### src/rtl/wb_result_fifo.sv
// wb_result_fifo: Wishbone B4 classic responder buffering 32-bit results in a circular FIFO.
// Ports: clk_i/rst_i (sync, active-low), addr_i/dat_i/we_i/sel_i/cyc_i/stb_i request,
//        dat_o/ack_o/err_o/rty_o registered termination (all zero when not responding),
//        lock_i/tagn_i ignored, tagn_o tied 0.
// Registers: 0x0 DATA push/pop, 0x4 STATUS, 0x8 CTRL (bit0 flush, bit1 clear flags), 0xC reserved.
// Build option: WB_RESULT_FIFO_RTY_EN makes full-push / empty-pop terminate with rty_o.
module wb_result_fifo #(
    parameter logic [31:0] BASE_ADDR  = 32'h0000_0200,
    parameter int          DEPTH_LOG2 = 4
) (
    input  logic        clk_i,
    input  logic        rst_i,
    input  logic [31:0] addr_i,
    input  logic [31:0] dat_i,
    output logic [31:0] dat_o,
    input  logic        we_i,
    input  logic [3:0]  sel_i,
    input  logic        cyc_i,
    input  logic        stb_i,
    input  logic        lock_i,
    output logic        err_o,
    output logic        rty_o,
    output logic        ack_o,
    input  logic        tagn_i,
    output logic        tagn_o
);
    localparam int DEPTH = 1 << DEPTH_LOG2;
`ifdef WB_RESULT_FIFO_RTY_EN
    localparam bit RTY_EN = 1'b1;
`else
    localparam bit RTY_EN = 1'b0;
`endif

    // HOLD swallows a strobe still held after its termination, so one transfer gets one response.
    typedef enum logic [1:0] {IDLE, RESP, HOLD} state_t;

    state_t                state_q, state_d;
    logic [DEPTH_LOG2-1:0] wp_q, wp_d, rp_q, rp_d;
    logic [DEPTH_LOG2:0]   cnt_q, cnt_d;
    logic                  ovf_q, ovf_d, udf_q, udf_d;
    logic                  ack_q, ack_d, err_q, err_d, rty_q, rty_d;
    logic [31:0]           dat_q, dat_d;
    logic [31:0]           mem_q [DEPTH];
    logic                  req, empty, full, push;
    logic [31:0]           status;
    logic                  unused;

    assign unused = ^{lock_i, tagn_i, addr_i[1:0]};
    assign empty  = cnt_q == '0;
    assign full   = cnt_q[DEPTH_LOG2];
    assign status = {12'h0, udf_q, ovf_q, full, empty, 16'(cnt_q)};
    assign req    = cyc_i & stb_i & (addr_i[31:4] == BASE_ADDR[31:4])
                    & ~(ack_q | err_q | rty_q) & (state_q == IDLE);

    always_comb begin
        state_d = req ? RESP : (state_q != IDLE && cyc_i && stb_i) ? HOLD : IDLE;
        wp_d    = wp_q;
        rp_d    = rp_q;
        cnt_d   = cnt_q;
        ovf_d   = ovf_q;
        udf_d   = udf_q;
        ack_d   = 1'b0;
        err_d   = 1'b0;
        rty_d   = 1'b0;
        dat_d   = '0;
        push    = 1'b0;
        if (req) begin
            if (sel_i != 4'hF) begin
                err_d = 1'b1;
            end else begin
                case (addr_i[3:2])
                    2'd0: begin
                        if (we_i) begin
                            if (!full) begin
                                push  = 1'b1;
                                ack_d = 1'b1;
                                wp_d  = wp_q + 1'b1;
                                cnt_d = cnt_q + 1'b1;
                            end else if (RTY_EN) begin
                                rty_d = 1'b1;
                            end else begin
                                ack_d = 1'b1;
                                ovf_d = 1'b1;
                            end
                        end else begin
                            if (!empty) begin
                                ack_d = 1'b1;
                                dat_d = mem_q[rp_q];
                                rp_d  = rp_q + 1'b1;
                                cnt_d = cnt_q - 1'b1;
                            end else if (RTY_EN) begin
                                rty_d = 1'b1;
                            end else begin
                                ack_d = 1'b1;
                                udf_d = 1'b1;
                            end
                        end
                    end
                    2'd1: begin
                        ack_d = 1'b1;
                        dat_d = we_i ? '0 : status;
                    end
                    2'd2: begin
                        ack_d = 1'b1;
                        if (we_i && dat_i[0]) begin
                            wp_d  = '0;
                            rp_d  = '0;
                            cnt_d = '0;
                        end
                        if (we_i && dat_i[1]) begin
                            ovf_d = 1'b0;
                            udf_d = 1'b0;
                        end
                    end
                    default: ack_d = 1'b1;
                endcase
            end
        end
    end

    always_ff @(posedge clk_i) begin
        if (!rst_i) begin
            state_q <= IDLE;
            wp_q    <= '0;
            rp_q    <= '0;
            cnt_q   <= '0;
            ovf_q   <= 1'b0;
            udf_q   <= 1'b0;
            ack_q   <= 1'b0;
            err_q   <= 1'b0;
            rty_q   <= 1'b0;
            dat_q   <= '0;
        end else begin
            state_q <= state_d;
            wp_q    <= wp_d;
            rp_q    <= rp_d;
            cnt_q   <= cnt_d;
            ovf_q   <= ovf_d;
            udf_q   <= udf_d;
            ack_q   <= ack_d;
            err_q   <= err_d;
            rty_q   <= rty_d;
            dat_q   <= dat_d;
        end
    end

    always_ff @(posedge clk_i) begin
        if (rst_i && push) mem_q[wp_q] <= dat_i;
    end

    assign dat_o  = dat_q;
    assign ack_o  = ack_q;
    assign err_o  = err_q;
    assign rty_o  = rty_q;
    assign tagn_o = 1'b0;
endmodule
### config.mk
export PLATFORM = asap7
export DESIGN_NAME = wb_result_fifo
export DESIGN_NICKNAME = d
export VERILOG_FILES = /design/src/rtl/wb_result_fifo.sv
export SDC_FILE = /design/constraint.sdc
export NUM_CORES = 1
export LEC_CHECK = 0
export ABC_CLOCK_PERIOD_IN_PS = 840
export BUFFER_PORTS_ARGS = -buffer_cell BUFx4_ASAP7_75t_R
export CAP_MARGIN = 10
export CORE_UTILIZATION = 40
export CORNER = WC
export CTS_CLUSTER_SIZE = 28
export DETAILED_ROUTE_END_ITERATION = 10
export HOLD_SLACK_MARGIN = 8.0
export MAX_ROUTING_LAYER = M5
export PLACE_DENSITY = 0.67
export SLEW_MARGIN = 30
export SYNTH_ARGS = -nofsm -noshare
export SYNTH_HDL_FRONTEND = slang
export SYNTH_SLANG_ARGS = --single-unit
### constraint.sdc
# times in ps, capacitances in fF
create_clock -name clk_i -period 840 [get_ports clk_i]
set_clock_uncertainty 20 [all_clocks]
set_input_delay 126 -clock clk_i [delete_from_list [all_inputs] [get_ports clk_i]]
set_output_delay 126 -clock clk_i [all_outputs]
set_load 1 [all_outputs]
==> impl_results.md <==
- Number of global-route vias before repair: 25.2k
- Worst-Margin Slew: 228 ps
- Hold WC Path Type: in -> reg
- DR vias/cell: 8.68
- Unrepaired setup endpoints after global routing: false
- Required @ worst endpoint: 955 ps
- Crit-path most repeated cell: OR4x1
- Tot GR Track Use: 0.136
- Final slew viol count: 0
- Chip Height: 33.9 um
- Post-cts sizing count: 0
- Final Cycle Share: 0.789
- Seq cells post-synth: 567
- DP HPWL: 6380 um
- Post-synthesis xor/xnor area fraction: 0.000786
- Post-Route WL: 10400 um
- Global-route wire length before repair: 15100 um
- Mean area per synthesized cell: 0.127 um^2
- Clock Path Buffers: 3
- Reg2Reg Depth: 6
- Gpl congestion: 0.605
- Clock-pin slew on the worst setup and hold paths: 25 ps
- Cells after Synth: 3219
- P_leak: 6120 nW
- Core Rows: 117
- Total grt overflow: 0
- IO buf count: 104
- CTS Root Cell: BUFx8
- Rel. slew slack: 0.288
- Largest family of logic cells by synthesized area: compound AO/OA/AOI/OAI gates
- Worst R2R End: mem_q[12][28]
- Critical path's slowest cell: OR4x1
- I/O pin total: 111
- Synth area leaders: DFFHQNx1, OA21x2, OAI21x1, OA211x2, BUFx2
- Layout area overhead: 5.20%
- Adder-cell share of the synthesized area: 0
- Post-synthesis sequential area ratio: 0.405
- Non-Filler Instances: 3449
- Simple-gate share of the synthesized area: 0.158
- # nets final: 3207
- CP Launch Type: flip-flop
- CORE AREA: 0.00101 mm^2
- Crit Reg-Reg Startpoint: wp_q[0]
- Reg2Reg Setup Slack: 177 ps
- Residual DRC: 0
- Clock Sinks: 567
- DR pass1 iterations: 4
- CTS tree: done
- Initial core utilization: 0.405
- Detail Route Antenna Nets: 0
- Yosys warns: 1
- Fin Setup TNS: 0 ps
- Worst hold margin: 18.7 ps
- Mapped Area: 408 um^2
- Chip Width: 33.9 um
- Synth cell types: 34
- Critical Path, Cell by Cell: INVx1 -> OR4x1 -> OR4x1 -> BUFx2 -> OR4x1 -> OA21x2
- Antenna diode count: 0
- Hold depth: 3
- H-tree levels: 1
- Maximum vdd ir drop: 1.65 mV
- Endpoint type of the worst setup path: flip-flop
- Status: completed
- Final Hold Vio Count: 0
- Worst-skew pair later-pin latency: 153 ps
- Pin count of the biggest net entering global routing: 79
- Crit path time final: 663 ps
- Die ar.: 0.00115 mm^2
- Worst Hold Launch: stb_i
- Per-cell routed wire length: 3.00 um
- Crit. Startpoint: wp_q[0]
- DP Cell Count: 3381
- Share of cells above drive strength 1: 0.353
- Critical path class: reg -> reg
- Setup Viol. Count Final: 0
- Worst stage delay on the critical path: 142 ps
- Critical path peak fanout: 21
- Cell accounting for the most synthesized area: DFFHQNx1
- Hold path endpoint: state_q[1]
- TritonCTS Buffers: 31
- Max-Cap Viols: 0
- Area share of the largest cell type after synthesis: 0.405
- Power per cell area: 2590 mW/mm^2
- DR vias: 29.9k
- Fraction of the mapped netlist area in compound gates: 0.330
- Data arrival, critical path: 778 ps
- Fmax: 1510 MHz
- DRT iter0 DRCs: 706
-- flip-flops by register name (all words and copies together), names as in the netlist, named ones only --
register	count
ack_o	1
wp_q	4
mem_q	512
state_q	2
err_o	1
udf_q	1
cnt_q	5
dat_o	32
ovf_q	1
rp_q	4
-- cells in the final DEF (no fill, tap or decap), types with 20 or more instances in the layout --
cell type,Yosys,final
BUFx16f,0,29
OR4x1,224,223
INVx1,380,377
OA21x2,506,506
OAI21x1,293,293
BUFx4,0,104
NAND2x1,229,229
NOR2x1,57,57
BUFx2,322,42
AO21x1,131,131
BUFx6f,8,20
OR3x1,71,71
AND4x1,42,42
OA211x2,263,263
BUFx3,22,34
DFFHQNx1,567,563
-- critical path: cells and delay by family, from the launching register on --
family                 cells  cell delay, ps
DFF                        1             112
AOI/OAI and AO/OA          1              29
buffers and inverters      2             169
and+or+nand+nor            3             306
-- worst max path at each step --
stage	endpoint	slack, ps	cells past startpoint
floorplan	mem_q[3][1]	260	9
global placement	mem_q[13][21]	109	8
detailed placement	mem_q[6][21]	109	8
CTS	mem_q[12][24]	196	6
global route	mem_q[12][29]	170	6
finish	mem_q[12][28]	177	6
-- cell usage after synthesis (all sizes together) --
library cell and number:
OR3 71, AOI21 3, NOR2 58, OA31 4
AO32 9, OA211 263, OAI21 293, AND4 42
AOI221 3, AO22 2, TIELO 1, OA21 506
DFFHQN 567, OR5 6, OA33 16, XOR2 1
AND5 5, NAND3 1, NOR3 9, AND3 16
INV 380, BUF 352, AO21 131, AO33 4
OR4 224, OR2 4, XNOR2 1, NAND2 229
AOI211 1, AO31 1, AND2 16
-- metrics by stage --
| step | area, um^2 | util | total power, mW | worst slack, ps |
|---|---|---|---|---|
| 5_1_grt | 429 | 0.426 | 1.13 | 170 |
| 4_1_cts | 427 | 0.424 | 1.11 | 196 |
| 6_report | 429 | 0.426 | 1.11 | 177 |
| 2_1_floorplan | 408 | - | 0.667 | 260 |
| 3_3_place_gp | 410 | 0.407 | 0.678 | 109 |
| 3_5_place_dp | 414 | 0.411 | 0.678 | 109 |
-- cell families (layout without fill, tap and decap cells) --
kind of cell	Yosys count	after routing
other cells	1	2
compound gates	1236	1236
xor+xnor	2	2
simple gates	681	681
flops	567	567
buf+inv	732	668
-- area by class of cell --
type,instances,area (um^2)
Multi-Input combinational cell,1919,199
Clock inverter,9,1.28
Timing Repair Buffer,231,26.0
Clock buffer,48,11.7
Tie cell,2,0.0875
Sequential cell,567,165
Fill cell,4832,577
Tap cell,293,8.54
Inverter,380,16.7
-- per-layer routing --
metal | routed length [um] | global-route usage | vias to the layer above
M1 | - | - | 11000
M2 | 4140 | 0.267 | 16800
M3 | 4790 | 0.203 | 1971
M4 | 1190 | 0.0218 | 130
M5 | 228 | 0.0153 | 0
M6 | 0 | - | 0
M7 | 0 | - | -
-- power by group --
group          leakage [nW]  internal [mW]  switching [mW]
clock network           260          0.230           0.225
registers              1660          0.628  0.000000000192
logic                  4200        0.00790          0.0144
-- timing repair --
item | CTS | global route
hold buffers | 2 | 0
setup buffers | 0 | 0
hold endpoints to repair | 1 | 0
No activity file was read; power rests on OpenSTA's default activity.
